This design was run with modified .lib files in place of the original ASAP7 PDK's. Gate delays, capacitances and power were changed (see the excerpt below), so these are not the results of the original ASAP7. The PDK's .lef, .gds and wire RC files are unchanged.

==> config.mk <==
export PLATFORM = asap7
export DESIGN_NAME = instruction_sequencer
export DESIGN_NICKNAME = d
export VERILOG_FILES = /design/src/rtl/tinycpu_pkg.sv /design/src/rtl/seq_program_mem.sv /design/src/rtl/instruction_sequencer.sv
export SDC_FILE = /design/constraint.sdc
export NUM_CORES = 1
export LEC_CHECK = 0
export ABC_AREA = 1
export BUFFER_PORTS_ARGS = -buffer_cell BUFx4_ASAP7_75t_R
export CORE_ASPECT_RATIO = 0.6
export CORE_MARGIN = 1.5
export CORE_UTILIZATION = 38
export CORNER = TC
export CTS_BUF_LIST = BUFx8_ASAP7_75t_R
export CTS_CLUSTER_DIAMETER = 30
export DETAILED_ROUTE_END_ITERATION = 16
export PLACE_DENSITY = 0.53
export SLEW_MARGIN = 0
export SYNTH_ARGS = -nofsm -noshare
export SYNTH_HDL_FRONTEND = slang
export SYNTH_SLANG_ARGS = --single-unit
export TC_NLDM_LIB_FILES = /design/modified/asap7sc7p5t_AO_RVT_TT_nldm_211120.lib /design/modified/asap7sc7p5t_INVBUF_RVT_TT_nldm_220122.lib /design/modified/asap7sc7p5t_OA_RVT_TT_nldm_211120.lib /design/modified/asap7sc7p5t_SIMPLE_RVT_TT_nldm_211120.lib /design/modified/asap7sc7p5t_SEQ_RVT_TT_nldm_220123.lib
==> constraint.sdc <==
# times in ps, capacitances in fF
create_clock -name clk -period 440 [get_ports clk]
set_clock_uncertainty 20 [all_clocks]
set_input_delay 0 -clock clk [delete_from_list [all_inputs] [get_ports clk]]
set_output_delay 0 -clock clk [all_outputs]
set_load 0.5 [all_outputs]
==> src/rtl/tinycpu_pkg.sv <==
// Shared Tiny CPU definitions: opcode width, HALT word, sequencer states and decoder opcodes.
package tinycpu_pkg;

  localparam int OPCODE_W = 4;
  localparam logic [OPCODE_W-1:0] HALT_OPCODE = 4'hF;

  typedef enum logic [1:0] {
    IDLE   = 2'd0,
    RUN    = 2'd1,
    HALTED = 2'd2
  } seq_state_e;

  // Opcodes understood by the instruction decoder; 4'hF is reserved for HALT.
  localparam logic [OPCODE_W-1:0] OP_NOP = 4'd0;
  localparam logic [OPCODE_W-1:0] OP_CLR = 4'd1;
  localparam logic [OPCODE_W-1:0] OP_LDA = 4'd2;
  localparam logic [OPCODE_W-1:0] OP_LDB = 4'd3;
  localparam logic [OPCODE_W-1:0] OP_ADD = 4'd4;
  localparam logic [OPCODE_W-1:0] OP_SUB = 4'd5;
  localparam logic [OPCODE_W-1:0] OP_AND = 4'd6;
  localparam logic [OPCODE_W-1:0] OP_OR  = 4'd7;
  localparam logic [OPCODE_W-1:0] OP_XOR = 4'd8;
  localparam logic [OPCODE_W-1:0] OP_NOT = 4'd9;
  localparam logic [OPCODE_W-1:0] OP_SHL = 4'd10;
  localparam logic [OPCODE_W-1:0] OP_SHR = 4'd11;
  localparam logic [OPCODE_W-1:0] OP_OUT = 4'd12;

endpackage

==> src/rtl/seq_program_mem.sv <==
// Program store for the sequencer: DEPTH x 4-bit words, one write port, combinational read.
module seq_program_mem
  import tinycpu_pkg::*;
#(
  parameter int DEPTH = 16,
  parameter int AW    = $clog2(DEPTH)
) (
  input  logic                clk,
  input  logic                we,
  input  logic [AW-1:0]       waddr,
  input  logic [OPCODE_W-1:0] wdata,
  input  logic [AW-1:0]       raddr,
  output logic [OPCODE_W-1:0] rdata
);

  // Deliberately not reset: the program must survive a reset.
  logic [OPCODE_W-1:0] mem_q [DEPTH];

  always_ff @(posedge clk) begin
    if (we) begin
      mem_q[waddr] <= wdata;
    end
  end

  assign rdata = mem_q[raddr];

endmodule

==> src/rtl/instruction_sequencer.sv <==
// Issues stored opcodes to the decoder over valid/ready until HALT, end of program or stop.
// Define TINYCPU_SEQ_LOOP_EN to wrap from the last word back to address 0 instead of halting.
module instruction_sequencer
  import tinycpu_pkg::*;
#(
  parameter int DEPTH = 16,
  parameter int AW    = $clog2(DEPTH)
) (
  input  logic                clk,
  input  logic                reset,
  input  logic                wr_en,
  input  logic [AW-1:0]       wr_addr,
  input  logic [OPCODE_W-1:0] wr_data,
  input  logic                start,
  input  logic                stop,
  input  logic                instr_ready,
  output logic [OPCODE_W-1:0] instruction,
  output logic                instr_valid,
  output logic [AW-1:0]       pc,
  output logic                busy,
  output logic                halted
);

  localparam logic [AW-1:0] LAST_ADDR = AW'(DEPTH - 1);

  seq_state_e          state_q, state_d;
  logic [AW-1:0]       pc_q, pc_d, pc_next;
  logic [OPCODE_W-1:0] instr_q, instr_d;
  logic                valid_q, valid_d;
  logic                busy_q, halted_q;
  logic [AW-1:0]       rd_addr;
  logic [OPCODE_W-1:0] rd_data;
  logic                end_halt;

  // Writes are only allowed while nothing is being fetched.
  seq_program_mem #(.DEPTH(DEPTH), .AW(AW)) u_mem (
    .clk   (clk),
    .we    (wr_en && (state_q != RUN)),
    .waddr (wr_addr),
    .wdata (wr_data),
    .raddr (rd_addr),
    .rdata (rd_data)
  );

  assign pc_next = (pc_q == LAST_ADDR) ? '0 : pc_q + AW'(1);

`ifdef TINYCPU_SEQ_LOOP_EN
  assign end_halt = 1'b0;
`else
  assign end_halt = (pc_q == LAST_ADDR);
`endif

  always_comb begin
    state_d = state_q;
    pc_d    = pc_q;
    instr_d = instr_q;
    valid_d = valid_q;
    rd_addr = '0;
    case (state_q)
      IDLE, HALTED: begin
        if (start) begin
          state_d = RUN;
          pc_d    = '0;
        end
      end
      RUN: begin
        if (!valid_q) begin
          // First RUN cycle: fetch address 0.
          if (rd_data == HALT_OPCODE) begin
            state_d = HALTED;
          end else begin
            instr_d = rd_data;
            valid_d = 1'b1;
          end
        end else if (instr_ready) begin
          rd_addr = pc_next;
          if (end_halt || (rd_data == HALT_OPCODE)) begin
            state_d = HALTED;
            valid_d = 1'b0;
          end else begin
            pc_d    = pc_next;
            instr_d = rd_data;
          end
        end
      end
      default: state_d = IDLE;
    endcase
    if (stop) begin
      state_d = IDLE;
      valid_d = 1'b0;
      pc_d    = '0;
      instr_d = '0;
    end
  end

  always_ff @(posedge clk) begin
    if (reset) begin
      state_q  <= IDLE;
      pc_q     <= '0;
      instr_q  <= '0;
      valid_q  <= 1'b0;
      busy_q   <= 1'b0;
      halted_q <= 1'b0;
    end else begin
      state_q  <= state_d;
      pc_q     <= pc_d;
      instr_q  <= instr_d;
      valid_q  <= valid_d;
      busy_q   <= (state_d == RUN);
      halted_q <= (state_d == HALTED);
    end
  end

  assign instruction = instr_q;
  assign instr_valid = valid_q;
  assign pc          = pc_q;
  assign busy        = busy_q;
  assign halted      = halted_q;

endmodule

==> asap7_excerpts/config.mk <==
# Some lines of asap7/config.mk
# A value set with ?= is a default, which the design's own settings replace.
export DONT_USE_CELLS          = *x1p*_ASAP7* *xp*_ASAP7*
export DONT_USE_CELLS          += SDF* ICG*
export IO_PLACER_H             ?= M4
export IO_PLACER_V             ?= M5
export MIN_ROUTING_LAYER       ?= M2
export MIN_CLK_ROUTING_LAYER   ?= M4
export MAX_ROUTING_LAYER       ?= M7
==> asap7_excerpts/tech.lef <==
# Some lines of asap7/lef/asap7_tech_1x_201209.lef
LAYER M1
  TYPE ROUTING ;
  DIRECTION VERTICAL ;
  PITCH 0.036 ;
  WIDTH 0.018 ;
END M1
LAYER M2
  TYPE ROUTING ;
  DIRECTION HORIZONTAL ;
  WIDTH 0.018 ;
  PITCH 0.045 0.036 ;
END M2
LAYER M3
  TYPE ROUTING ;
  DIRECTION VERTICAL ;
  PITCH 0.036 ;
  WIDTH 0.018 ;
END M3
LAYER M4
  TYPE ROUTING ;
  DIRECTION HORIZONTAL ;
  PITCH 0.048 ;
  WIDTH 0.024 ;
END M4
LAYER M5
  TYPE ROUTING ;
  DIRECTION VERTICAL ;
  PITCH 0.048 ;
  WIDTH 0.024 ;
END M5
LAYER M6
  TYPE ROUTING ;
  DIRECTION HORIZONTAL ;
  PITCH 0.064 ;
  WIDTH 0.032 ;
END M6
LAYER M7
  TYPE ROUTING ;
  DIRECTION VERTICAL ;
  PITCH 0.064 ;
  WIDTH 0.032 ;
  TYPE ROUTING ;
  DIRECTION VERTICAL ;
END M7
# Some lines of asap7/lef/asap7sc7p5t_28_R_1x_220121a.lef
SITE asap7sc7p5t
  CLASS CORE ;
  SIZE 0.054 BY 0.270 ;
END asap7sc7p5t
==> asap7_excerpts/setRC.tcl <==
# Some lines of asap7/setRC.tcl
# Resistance in kohm and capacitance in fF, per um of wire. Final timing uses extracted values instead.
set_layer_rc -layer M2 -resistance 4.62311E-02 -capacitance 1.84542E-01
set_layer_rc -layer M3 -resistance 3.63251E-02 -capacitance 1.53955E-01
set_layer_rc -layer M4 -resistance 2.03083E-02 -capacitance 1.89434E-01
set_layer_rc -layer M5 -resistance 1.93005E-02 -capacitance 1.71593E-01
set_layer_rc -layer M6 -resistance 1.18619E-02 -capacitance 1.76146E-01
set_layer_rc -layer M7 -resistance 1.25311E-02 -capacitance 1.47030E-01
set_wire_rc -signal -resistance 3.23151E-02 -capacitance 1.73323E-01
set_wire_rc -clock -resistance 5.13971E-02 -capacitance 1.44549E-01
==> asap7_excerpts/modified/cells.lib <==
/* Modified .lib (not the original ASAP7 values) */
/* An excerpt, not the whole library; the values are the modified ones that the flow read. Cells:
   for some kinds of gate, the type with the most instances after synthesis (run 1). It also covers
   part of the worst setup path after synthesis (run 1). Delay tables are given for some arcs of
   that path, cut to the rows and columns near its slews and loads. Of an arc's conditions, only
   those that set its delay on the path are kept. Further tables are examples, with their first few
   index points only. All files have the units and conditions of the first. Everything else is left
   out. */
/* /design/modified/asap7sc7p5t_AO_RVT_TT_nldm_211120.lib (modified) */
library (asap7sc7p5t_AO_RVT_TT_nldm_211120) {
  delay_model : table_lookup;
  capacitive_load_unit (1,ff);
  leakage_power_unit : "1pW";
  time_unit : "1ps";
  voltage_unit : "1V";
  nom_voltage : 0.7;
  lu_table_template (delay_template_7x7_x1) {
    variable_1 : input_net_transition;
    variable_2 : total_output_net_capacitance;
  }
  power_lut_template (power_template_7x7_x1) {
    variable_1 : input_transition_time;
    variable_2 : total_output_net_capacitance;
  }
  cell (AO21x1_ASAP7_75t_R) {
    area : 0.08748;
    leakage_power () {
      value : 182;
    }
    pin (Y) {
      direction : output;
      function : "(A1 * A2) + (B)";
      timing () {
        related_pin : "A1";
        timing_sense : positive_unate;
        timing_type : combinational;
        cell_rise (delay_template_7x7_x1) {
          index_1 ("5, 10");
          index_2 ("0.72, 1.44, 2.88");
          values ( \
            "12.7897, 15.2999, 19.8614", \
            "13.6395, 16.1486, 20.7058" \
          );
        }
      }
      internal_power () {
        related_pin : "B";
        when : "(!A1 * !A2)";
        rise_power (power_template_7x7_x1) {
          index_1 ("5, 10");
          index_2 ("0.72, 1.44");
          values ( \
            "0.0778254, 0.080947", \
            "0.0746222, 0.0775675" \
          );
        }
      }
    }
    pin (A1) {
      direction : input;
      capacitance : 0.66723;
    }
    pin (A2) {
      direction : input;
      capacitance : 0.684024;
    }
    pin (B) {
      direction : input;
      capacitance : 0.684884;
    }
  }
}
/* /design/modified/asap7sc7p5t_INVBUF_RVT_TT_nldm_220122.lib (modified) */
library (asap7sc7p5t_INVBUF_RVT_TT_nldm_211120) {
  lu_table_template (delay_template_7x7_x1) {
    variable_1 : input_net_transition;
    variable_2 : total_output_net_capacitance;
  }
  cell (BUFx2_ASAP7_75t_R) {
    area : 0.0729;
    leakage_power () {
      value : 145.976;
    }
    pin (Y) {
      direction : output;
      function : "A";
    }
    pin (A) {
      direction : input;
      capacitance : 0.571679;
    }
  }
  cell (BUFx6f_ASAP7_75t_R) {
    area : 0.1458;
    pin (Y) {
      direction : output;
      function : "A";
      timing () {
        related_pin : "A";
        timing_sense : positive_unate;
        timing_type : combinational;
        cell_fall (delay_template_7x7_x1) {
          index_1 ("10, 20");
          index_2 ("5.76, 11.52");
          values ( \
            "12.7592, 15.1703", \
            "15.0265, 17.4379" \
          );
        }
      }
    }
    pin (A) {
      direction : input;
      capacitance : 1.28707;
    }
  }
  cell (INVx1_ASAP7_75t_R) {
    area : 0.04374;
    leakage_power () {
      value : 74.6918;
    }
    pin (Y) {
      direction : output;
      function : "!A";
    }
    pin (A) {
      direction : input;
      capacitance : 0.632327;
    }
  }
  cell (INVx2_ASAP7_75t_R) {
    area : 0.05832;
    pin (Y) {
      direction : output;
      function : "!A";
      timing () {
        related_pin : "A";
        timing_sense : negative_unate;
        timing_type : combinational;
        cell_rise (delay_template_7x7_x1) {
          index_1 ("5, 10, 20");
          index_2 ("1.44, 2.88");
          values ( \
            "5.64932, 8.19082", \
            "7.20303, 9.73304", \
            "9.63151, 12.8927" \
          );
        }
      }
    }
    pin (A) {
      direction : input;
      capacitance : 1.21667;
    }
  }
}
/* /design/modified/asap7sc7p5t_OA_RVT_TT_nldm_211120.lib (modified) */
library (asap7sc7p5t_OA_RVT_TT_nldm_211120) {
  lu_table_template (delay_template_7x7_x1) {
    variable_1 : input_net_transition;
    variable_2 : total_output_net_capacitance;
  }
  cell (OAI21x1_ASAP7_75t_R) {
    area : 0.11664;
    leakage_power () {
      value : 172.305;
    }
    pin (Y) {
      direction : output;
      function : "(!A1 * !A2) + (!B)";
      timing () {
        related_pin : "B";
        timing_sense : negative_unate;
        timing_type : combinational;
        when : "(!A1 * A2)";
        cell_rise (delay_template_7x7_x1) {
          index_1 ("5, 10, 20");
          index_2 ("1.44, 2.88, 5.76");
          values ( \
            "4.87188, 6.83615, 10.675", \
            "6.08874, 8.01319, 11.8642", \
            "8.10249, 10.4863, 14.3483" \
          );
        }
      }
    }
    pin (A1) {
      direction : input;
      capacitance : 1.24589;
    }
    pin (A2) {
      direction : input;
      capacitance : 1.0668;
    }
    pin (B) {
      direction : input;
      capacitance : 1.40077;
    }
  }
}
/* /design/modified/asap7sc7p5t_SIMPLE_RVT_TT_nldm_211120.lib (modified) */
library (asap7sc7p5t_SIMPLE_RVT_TT_nldm_211120) {
  lu_table_template (delay_template_7x7_x1) {
    variable_1 : input_net_transition;
    variable_2 : total_output_net_capacitance;
  }
  power_lut_template (power_template_7x7_x1) {
    variable_1 : input_transition_time;
    variable_2 : total_output_net_capacitance;
  }
  cell (AND3x1_ASAP7_75t_R) {
    area : 0.08748;
    leakage_power () {
      value : 116.882;
    }
    pin (Y) {
      direction : output;
      function : "(A * B * C)";
      timing () {
        related_pin : "C";
        timing_sense : positive_unate;
        timing_type : combinational;
        cell_rise (delay_template_7x7_x1) {
          index_1 ("10, 20, 40");
          index_2 ("0.72, 1.44");
          values ( \
            "15.7849, 18.2174", \
            "16.9233, 19.3494", \
            "18.8095, 21.2952" \
          );
        }
      }
    }
    pin (A) {
      direction : input;
      capacitance : 0.60155;
    }
    pin (B) {
      direction : input;
      capacitance : 0.564075;
    }
    pin (C) {
      direction : input;
      capacitance : 0.563336;
    }
  }
  cell (NAND2x1_ASAP7_75t_R) {
    area : 0.08748;
    leakage_power () {
      value : 109.483;
    }
    pin (Y) {
      direction : output;
      function : "(!A) + (!B)";
      timing () {
        related_pin : "A";
        timing_sense : negative_unate;
        timing_type : combinational;
        cell_rise (delay_template_7x7_x1) {
          index_1 ("5, 10, 20");
          index_2 ("0.72, 1.44");
          values ( \
            "11.5186, 14.8088", \
            "13.4227, 16.8209", \
            "17.4833, 20.8175" \
          );
        }
      }
    }
    pin (A) {
      direction : input;
      capacitance : 1.24763;
    }
    pin (B) {
      direction : input;
      capacitance : 1.24782;
    }
  }
  cell (NOR2x1_ASAP7_75t_R) {
    area : 0.08748;
    leakage_power () {
      value : 87.8072;
    }
    pin (Y) {
      direction : output;
      function : "(!A * !B)";
      internal_power () {
        related_pin : "B";
        rise_power (power_template_7x7_x1) {
          index_1 ("5, 10, 20");
          index_2 ("0.72, 1.44");
          values ( \
            "0.218958, 0.223249", \
            "0.212016, 0.218619", \
            "0.20725, 0.210768" \
          );
        }
      }
    }
    pin (A) {
      direction : input;
      capacitance : 0.931265;
    }
    pin (B) {
      direction : input;
      capacitance : 0.945977;
    }
  }
  cell (NOR2x2_ASAP7_75t_R) {
    area : 0.1458;
    pin (Y) {
      direction : output;
      function : "(!A * !B)";
      timing () {
        related_pin : "A";
        timing_sense : negative_unate;
        timing_type : combinational;
        cell_fall (delay_template_7x7_x1) {
          index_1 ("5, 10, 20, 40");
          index_2 ("1.44, 2.88, 5.76");
          values ( \
            "5.69581, 7.30957, 10.415", \
            "6.79101, 8.38884, 11.5207", \
            "8.83122, 10.6769, 13.8225", \
            "11.7345, 14.2417, 18.196" \
          );
        }
      }
    }
    pin (A) {
      direction : input;
      capacitance : 1.79563;
    }
    pin (B) {
      direction : input;
      capacitance : 1.90727;
    }
  }
  cell (NOR3x2_ASAP7_75t_R) {
    area : 0.2916;
    pin (Y) {
      direction : output;
      function : "(!A * !B * !C)";
      timing () {
        related_pin : "A";
        timing_sense : negative_unate;
        timing_type : combinational;
        cell_fall (delay_template_7x7_x1) {
          index_1 ("20, 40");
          index_2 ("11.52, 23.04, 46.08");
          values ( \
            "20.2015, 32.5727, 57.0115", \
            "24.6566, 36.9266, 61.3032" \
          );
        }
      }
    }
    pin (A) {
      direction : input;
      capacitance : 2.47645;
    }
    pin (B) {
      direction : input;
      capacitance : 2.42185;
    }
    pin (C) {
      direction : input;
      capacitance : 2.23412;
    }
  }
}
/* /design/modified/asap7sc7p5t_SEQ_RVT_TT_nldm_220123.lib (modified) */
library (asap7sc7p5t_SEQ_RVT_TT_nldm_220123) {
  lu_table_template (delay_template_7x7) {
    variable_1 : input_net_transition;
    variable_2 : total_output_net_capacitance;
  }
  power_lut_template (passive_power_template_7x1) {
    variable_1 : input_transition_time;
  }
  cell (DFFHQNx1_ASAP7_75t_R) {
    area : 0.2916;
    leakage_power () {
      value : 238.926;
    }
    pin (QN) {
      direction : output;
      function : "IQN";
      timing () {
        related_pin : "CLK";
        timing_sense : non_unate;
        timing_type : rising_edge;
        cell_fall (delay_template_7x7) {
          index_1 ("5, 10, 20");
          index_2 ("1.44, 2.88, 5.76, 11.52");
          values ( \
            "53.1606, 61.8921, 74.9398, 96.6029", \
            "54.9848, 63.7173, 76.7653, 98.4231", \
            "58.4214, 67.152, 80.2033, 101.869" \
          );
        }
      }
    }
    pin (CLK) {
      direction : input;
      capacitance : 0.517462;
      internal_power () {
        when : "(!D * !QN)";
        fall_power (passive_power_template_7x1) {
          index_1 ("5, 10, 20");
          values ( \
            "0.642697, 0.638854, 0.632247" \
          );
        }
      }
    }
    pin (D) {
      direction : input;
      capacitance : 0.609116;
    }
    ff (IQN,IQNN) {
      clocked_on : "CLK";
      next_state : "!D";
    }
  }
}
(results with the modified .lib)
---- The excerpt's cells in the synthesized netlist (run 1) ----
instances and area
  library cell                   count  area (um2)
  NOR2x1                         118    10.323
  DFFHQNx1                       75     21.870
  AO21x1                         65     5.686
  AND3x1                         59     5.161
  INVx1                          46     2.012
  OAI21x1                        42     4.899
  BUFx2                          27     1.968
  NOR2x2                         20     2.916
  INVx2                          5      0.292
  BUFx6f                         2      0.292
  NOR3x2                         1      0.292
  NAND2x1                        1      0.087
  types not in the excerpt (14)  49     5.919
  total                          510    61.717

---- Slew, load and delay along the worst setup path after synthesis (run 1) ----
OpenSTA, ideal clock, no wires.
start of the path
  path kind ............................... register to register
  clock arrival at the launching flip-flop .. 0.0 ps
arcs
  library cell  arc        transitions   input slew (ps)  load capacitance (fF)  cell delay (ps)  arrival at the output (ps)
  DFFHQNx1      CLK to QN  rise to fall  0.0              4.95                   69.5             69.5
  INVx6         A to Y     fall to rise  50.4             4.23                   14.6             84.1
  NOR2x2        B to Y     rise to fall  16.5             3.29                   9.4              93.5
  BUFx6f        A to Y     fall to fall  17.8             7.50                   15.3             108.7
  OAI21x1       B to Y     fall to rise  8.5              3.42                   8.4              117.1
  NOR3x2        A to Y     rise to fall  24.8             15.91                  26.0             143.1
  INVx8         A to Y     fall to rise  42.3             10.35                  17.2             160.3
  AND3x1        C to Y     rise to rise  20.0             0.90                   17.5             177.8
  NOR2x1        A to Y     rise to fall  9.3              1.90                   9.3              187.1
  NOR2x2        B to Y     fall to rise  11.9             2.30                   7.9              195.0
  NOR2x2        A to Y     rise to fall  10.1             3.57                   9.2              204.2
  INVx2         A to Y     fall to rise  11.5             1.25                   7.2              211.4
  OAI21x1       A1 to Y    rise to fall  7.6              2.31                   8.5              219.9
  OAI21x1       A2 to Y    fall to rise  13.6             5.15                   19.8             239.7
  NOR2x1        B to Y     rise to fall  33.9             1.80                   12.8             252.5
  NOR2x2        A to Y     fall to rise  13.4             0.61                   6.5              259.0
end of the path
  arrival time ............................ 259.0 ps
  required time ........................... 405.4 ps
  path slack .............................. 146.4 ps

(results with the modified .lib)
==> out/results.tsv, run 1 <==
stage	metric	value	unit
route	via count	4339	
pwr	register share of total power	52.6	%
setup_path	critical-path maximum fanout	19	
setup_path	CP delay by family, top	simple AND/OR/NAND/NOR gates	
pwr	Power Total	675	uW
route	drt drc	0	
synth	post-synthesis compound-gate area fraction	22.7	%
clock_network	Root Buffer	BUFx8	
pwr	Clk pwr share	22.7	%
route	Antenna Violating Nets Remaining	0	
final_layout	Area growth syn-to-layout	11.2	%
global_routing	first-pass GRT wire length	2.07	mm
setup_path	worst r2r path cells	17	
pwr	P_sw	207	uW
clock_network	CTS tree	built	
pwr	Pwr Density	9840	nW/um^2
die	die area	250	um^2
pwr	Switching Share	30.6	%
setup_path	FF-to-FF End	instruction[0]$_SDFFE_PP0P_	
synth	post-synthesis sequential area ratio	35.4	%
synth	Yosys warnings	1	
setup_path	WP buf/inv	4	
sta	FMAX	2.66	GHz
pwr	Gate power share	24.7	%
sta	Final min period	376	ps
synth	Yosys top cell area share	35.4	%
setup_path	Slowest Stage Delay on Critical Path	98	ps
synth	simple-gate share of the synthesized area	32.4	%
synth	synth top area cells	DFFHQNx1 35%, NOR2x1 17%, AO21x1 9.2%, AND3x1 8.4%, OAI21x1 7.9%	
setup_path	Worst EP required	443	ps
sta	setup TNS	0	ps
synth	largest family of logic cells by synthesized area	simple AND/OR/NAND/NOR gates	
clock_network	Setup Fix Bufs, Post-CTS	0	
final_layout	Net count, final	566	
setup_path	R2R Path Start	pc[0]$_SDFFE_PP0P_	
placed_design	DP Wirelength	926	um
sta	final worst slack	64.1	ps
clock_network	CTS buffer count	9	
global_routing	gr ovfl total	0	
die	starting density of the core	38.7	%
die	I/O pin count	25	
global_routing	total track usage	6.55	%
global_routing	vias in the first global route	3826	
placed_design	global placer's final weighted congestion	0.555	
synth	Synth Cell Area	61.7	um^2
final_layout	area of the multi-input gates	34.1	um^2
sta	max-slew violations	0	
final_layout	storage element area	21.9	um^2
clock_network	CTS hold repair buffers	37	
clock_network	clock sink count	75	
clock_network	CTS resizes	0	
final_layout	ANT cells	0	
route	vias per cell	6.90	
sta	final setup violation count	0	
setup_path	CP Class	flip-flop to flip-flop	
die	number of cell rows	36	
pwr	maximum vdd drop	3.34	mV
pwr	leakage power	0.0661	uW
sta	final hold violation count	0	
final_layout	share of cells above drive strength 1	23.9	%
synth	area share of xor/xnor cells in the synthesized design	0	%
pwr	Int Power	468	uW
synth	Synth Net Count	524	
final_layout	fillcell total	828	
route	drt wl/cell	2.08	um
setup_path	CP dominant cell by count	NOR2x2	
synth	cell taking the most area after synthesis	DFFHQNx1	
synth	Yosys reg bits	75	
route	initial drt markers	75	
placed_design	I/O Buffers	24	
die	DIE HEIGHT	12.9	um
route	final WL	1.31	mm
status	result of the run	finished, final reports clean	
final_layout	non-filler cells, final	629	
placed_design	Inst Count DP	576	
clock_network	Skew-Pair Late Insertion Delay	35	ps
synth	Post-Syn Area per Cell	0.121	um^2
hold_path	critical hold path startpoint	wr_data[2]	
setup_path	Worst EP arrival	379	ps
setup_path	CP max stage cell	DFFHQNx1	
synth	Distinct cells, synth	26	
clock_network	H-tree depth	3	
clock_network	Max Root-Sink Buffers	2	
hold_path	Hold Crit Class	input port to flip-flop	
flow_run	Max Cap Viol	0	
sta	unrepaired setup endpoints after global routing	no	
setup_path	r2r setup slk	64	ps
clock_network	Clk pin slew, worst setup/hold paths	12	ps
synth	Post-Synthesis Cells	510	
sta	fin crit share	85.4	%
setup_path	CP Cell Sequence	INVx6 > NOR2x2 > OAI21x1 > NOR2x2 > INVx5 > OAI21x1 > AND3x1 > NOR2x1 > NOR2x2 > NOR2x2 > AND2x4 > NOR2x2 > AND2x4 > OAI21x1 > BUFx2 > NOR2x2 > BUFx2	
die	Die Wd	19.5	um
setup_path	CP Capture Point	instruction[0]$_SDFFE_PP0P_	
global_routing	largest net degree at the start of global routing	25	
setup_path	critical path launch point type	flip-flop	
setup_path	CP Depth	17	
synth	adder-cell share of the synthesized area	0	%
route	First-pass DRT Iterations	2	
setup_path	Setup crit end kind	flip-flop	
final_layout	Final Util	43.0	%
sta	Worst-Margin Slew	111	ps
die	core area	160	um^2
placed_design	DP Worst Slack	82.6	ps
setup_path	crit path launch	pc[0]$_SDFFE_PP0P_	
sta	worst relative slew slack	65.3	%
-- cells in the final DEF (no fill, tap or decap), types with 2 or more instances in the layout --
cell        n
NOR2x1    118
DFFHQNx1   75
AO21x1     65
AND3x1     59
INVx1      46
OAI21x1    42
BUFx2      37
BUFx4      24
NOR2x2     20
OA21x2     11
AOI21x1    11
BUFx8       9
INVx3       6
AND2x2      6
AOI211x1    6
INVx2       5
INVx6       3
AND2x4      3
INVx5       2
BUFx3       2
-- worst reg2reg max path, stage delays in order, from the launching register on --
cell      delay (ps)
DFFHQNx1          98
INVx6             20
NOR2x2             9
OAI21x1           11
NOR2x2            38
INVx5             31
OAI21x1           12
AND3x1            17
NOR2x1            10
NOR2x2             9
NOR2x2            10
AND2x4            14
NOR2x2            11
AND2x4            17
OAI21x1            7
BUFx2             14
NOR2x2             5
BUFx2             10
-- synth_stat cells (all sizes together) --
cell / number
AND3: 59
AOI211: 6
BUF: 33
AND4: 1
NOR2: 138
AOI21: 11
DFFHQN: 75
NAND2: 1
NOR3: 2
AND2: 9
OA21: 11
AO21: 65
INV: 57
OAI21: 42
-- worst min-delay path by stage --
stage	to	slack, ps	cells after the start
after global placement	state_q[0]$_SDFF_PP0_	8	4
after global routing	u_mem.mem_q[3][2]$_DFFE_PP_	1	4
after detailed placement	state_q[0]$_SDFF_PP0_	7	4
after CTS	instruction[2]$_SDFFE_PP0P_	1	7
after floorplan	u_mem.mem_q[0][3]$_DFFE_PP_	-17	1
final	u_mem.mem_q[3][2]$_DFFE_PP_	1	4
-- per-stage QoR --
stage	hold WS, ps	area [um^2]
3_3_place_gp	8.14	63.8
6_report	1.27	68.6
3_5_place_dp	6.90	63.8
5_1_grt	1.24	68.6
2_1_floorplan	-16.6	61.7
4_1_cts	1.47	68.6
-- routing by layer --
metal  part of all wire [%]  global-route usage, %  wire length [um]
M2                       53                   18.7               691
M7                        0                      0                 0
M6                        0                      0                 0
M5                      1.8                   1.60                24
M3                       38                   9.97               500
M4                      6.9                   1.94                90
-- registers in the layout, summed over array words and instances (netlist names) --
signal	cells
u_mem.mem_q	64
instruction	4
pc	4
halted	1
instr_valid	1
state_q	1
-- logic make-up after synthesis --
family / count (synthesis)
simple gates: 210
compound gates: 135
buf+inv: 90
flops: 75
-- final cells by class --
type / instances / share of cell area [%]
clock buffers: 9 / 2.30
clock inverters: 7 / 0.808
inverters: 57 / 4.34
multi-input cells: 345 / 49.6
flip-flops and latches: 75 / 31.9
well taps: 72 / 3.06
repair buffers: 64 / 7.97
-- power by group through the flow --
stage	clock (uW)	combinational [uW]	sequential [uW]
floorplan	0	143	355
global placement	0	159	361
detailed placement	0	160	360
CTS	156	167	355
global route	163	176	358
finish	153	167	355
Note: power is estimated with default switching activity, not from simulation.
==> run 2: changes to the inputs <==
==> constraint.sdc (replaced) <==
# times in ps, capacitances in fF
create_clock -name clk -period 405 [get_ports clk]
set_clock_uncertainty 20 [all_clocks]
set_input_delay 0 -clock clk [delete_from_list [all_inputs] [get_ports clk]]
set_output_delay 0 -clock clk [all_outputs]
set_load 0.5 [all_outputs]
(results with the modified .lib)
==> run 2 against run 1 <==
Compared with the run above:
- first-iteration DRC count rose by 43%
- cell area rose by 0.28%
- power rose by 8.7%
- combinational power rose by 8%
- clock power rose by 9%
- register-to-register slack got worse by 17 ps
- clock-buffer cell count did not move
- flip-flop and latch count did not move
- setup slack got worse by 17 ps
- sequential power rose by 9.0%
- worst hold slack got worse by 0.65 ps
==> out/results.tsv, run 2 (synthesized netlist as in run 1, its figures left out) <==
stage	metric	value	unit	change
route	drt wl/cell	2.06	um	-1.0%
clock_network	Skew-Pair Late Insertion Delay	35	ps	about the same
placed_design	DP Wirelength	923	um	-0.27%
global_routing	vias in the first global route	3840		+0.37%
setup_path	critical path launch point type	flip-flop		
die	DIE HEIGHT	12.9	um	unchanged
sta	setup TNS	0	ps	unchanged
final_layout	most frequent cells in the layout	118 x NOR2x1, 75 x DFFHQNx1, 65 x AO21x1		
clock_network	Max Root-Sink Buffers	2		unchanged
route	via count	4252		-2.0%
clock_network	CTS buffer count	9		unchanged
route	initial drt markers	107		+43%
setup_path	worst r2r path cells	17		unchanged
final_layout	Net count, final	569		+0.53%
global_routing	grt M2 use	18.1	%	-0.65 points
pwr	maximum vdd drop	4.10	mV	+23%
setup_path	r2r setup slk	47	ps	-17 ps
global_routing	total track usage	6.37	%	-0.18 points
hold_path	Hold Crit Class	input port to flip-flop		
final_layout	share of cells above drive strength 1	24.1	%	+0.23 points
setup_path	R2R Path Start	halted$_SDFF_PP0_		
sta	Final min period	358	ps	-17.8 ps
setup_path	critical-path maximum fanout	17		-2
hold_path	critical hold path startpoint	wr_data[3]		
route	Antenna Violating Nets Remaining	0		unchanged
hold_path	Cells on Worst Hold Path	4		unchanged
global_routing	gr ovfl total	0		unchanged
clock_network	clock sink count	75		unchanged
global_routing	first-pass GRT wire length	2.03	mm	-2.0%
setup_path	Worst EP required	409	ps	-34 ps
route	final WL	1.30	mm	-0.54%
global_routing	M3 Use GR	10.1	%	+0.15 points
clock_network	H-tree depth	3		unchanged
pwr	Switching Share	30.6	%	about the same
pwr	Clk pwr share	22.7	%	about the same
pwr	register share of total power	52.7	%	about the same
sta	Hold Slack	0.623	ps	-0.647 ps
die	number of cell rows	36		unchanged
setup_path	Worst EP arrival	362	ps	-16 ps
flow_run	Max Cap Viol	0		unchanged
die	core area	160	um^2	unchanged
route	First-pass DRT Iterations	3		+1
pwr	leakage power	0.0664	uW	+0.46%
setup_path	FF-to-FF End	instruction[0]$_SDFFE_PP0P_		
sta	max-slew violations	0		unchanged
final_layout	ANT cells	0		unchanged
die	I/O pin count	25		unchanged
final_layout	most common cell after layout, fill and taps aside	NOR2x1		
status	result of the run	finished, final reports clean		
final_layout	area of the multi-input gates	34.1	um^2	unchanged
clock_network	Root Buffer	BUFx8		
sta	worst relative slew slack	67.7	%	+2.4 points
die	Die Wd	19.5	um	unchanged
route	drt drc	0		unchanged
die	die area	250	um^2	unchanged
sta	Worst-Margin Slew	103	ps	-7.59 ps
setup_path	Setup crit end kind	flip-flop		
final_layout	fillcell total	822		-0.72%
global_routing	gr busiest metal	M2		
global_routing	M4 usage	1.93	%	-0.015 points
sta	unrepaired setup endpoints after global routing	no		
sta	final setup violation count	0		unchanged
pwr	P_sw	225	uW	+8.6%
route	vias per cell	6.73		-2.5%
sta	FMAX	2.79	GHz	+5.0%
final_layout	max FFs per register	64		unchanged
pwr	Pwr Density	10700	nW/um^2	+8.4%
sta	fin crit share	88.4	%	+3.0 points
hold_path	Hold EP	u_mem.mem_q[12][3]$_DFFE_PP_		
die	starting density of the core	38.7	%	unchanged
final_layout	storage element area	21.9	um^2	unchanged
clock_network	CTS tree	built		
final_layout	Biggest register	u_mem.mem_q		
global_routing	largest net degree at the start of global routing	36		+44%
sta	final hold violation count	0		unchanged
placed_design	I/O Buffers	24		unchanged
pwr	Gate power share	24.6	%	about the same
placed_design	global placer's final weighted congestion	0.549		-1.1%
clock_network	Clk pin slew, worst setup/hold paths	13	ps	about the same
pwr	Int Power	509	uW	+8.7%
setup_path	CP Class	flip-flop to flip-flop		
final_layout	Area growth syn-to-layout	11.5	%	
-- run 2: changes by cell type in the layout (fill, tap and decap cells not counted), sizes merged --
cell	change
BUF	+3
-- run 2: stage by stage --
step	setup slack [ps]	total power (uW)	cells	cell area [um^2]	util (%)
global route	34.3	756	632	68.8	43.1
detailed placement	64.9	565	578	63.9	40.0
finish	46.9	734	632	68.8	43.1
global placement	64.3	565	578	63.9	40.0
floorplan	111	542	510	61.7	-
CTS	50.9	736	632	68.8	43.1
-- run 2: layout make-up --
type,count,area share (%)
inverters,57,4.32
well taps,72,3.05
clock inverters,7,0.805
multi-input cells,345,49.5
clock buffers,9,2.29
flip-flops and latches,75,31.8
repair buffers,67,8.22
-- run 2: critical path, stage by stage, from the launching register on --
cell and delay [ps]:
DFFHQNx1 76, INVx6 14, NOR2x2 20, AND3x1 35
BUFx3 30, NOR2x1 13, OAI21x1 8, AND3x1 17
NOR2x1 10, NOR2x2 9, NOR2x2 10, AND2x4 14
NOR2x2 11, AND2x4 16, OAI21x1 6, BUFx2 14
NOR2x2 5, BUFx2 10
-- run 2: worst max-delay path by stage --
stage                        from                     endpoint  slack (ps)  cells past startpoint
2_1_floorplan   halted$_SDFF_PP0_           pc[0]$_SDFFE_PP0P_         111                     15
3_3_place_gp   pc[0]$_SDFFE_PP0P_           pc[1]$_SDFFE_PP0P_          64                     15
3_5_place_dp   pc[0]$_SDFFE_PP0P_           pc[1]$_SDFFE_PP0P_          65                     15
4_1_cts         halted$_SDFF_PP0_  instruction[0]$_SDFFE_PP0P_          51                     17
5_1_grt        pc[0]$_SDFFE_PP0P_  instruction[0]$_SDFFE_PP0P_          34                     16
6_report        halted$_SDFF_PP0_  instruction[0]$_SDFFE_PP0P_          47                     17
-- run 2: power by group through the flow --
stage / clock (uW) / combinational (uW) / sequential, uW
after CTS: 169 / 181 / 387
final: 167 / 181 / 387
after global routing: 176 / 191 / 389
after floorplan: 0 / 156 / 386
after detailed placement: 0 / 173 / 392
after global placement: 0 / 172 / 393
-- run 2: layer usage --
layer / share of wire [%] / wire (um) / up-vias
M1: - / - / 1736
M3: 40 / 514 / 175
M7: 0 / 0 / -
M2: 52 / 674 / 2321
M4: 7.2 / 94 / 20
M5: 1.2 / 16 / 0
M6: 0 / 0 / 0
-- run 2: repair_timing --
item | CTS | global route
setup buffers | 0 | 0
hold buffers | 38 | 0
endpoints found under the hold margin | 75 | 0
gates resized for setup | 0 | 0
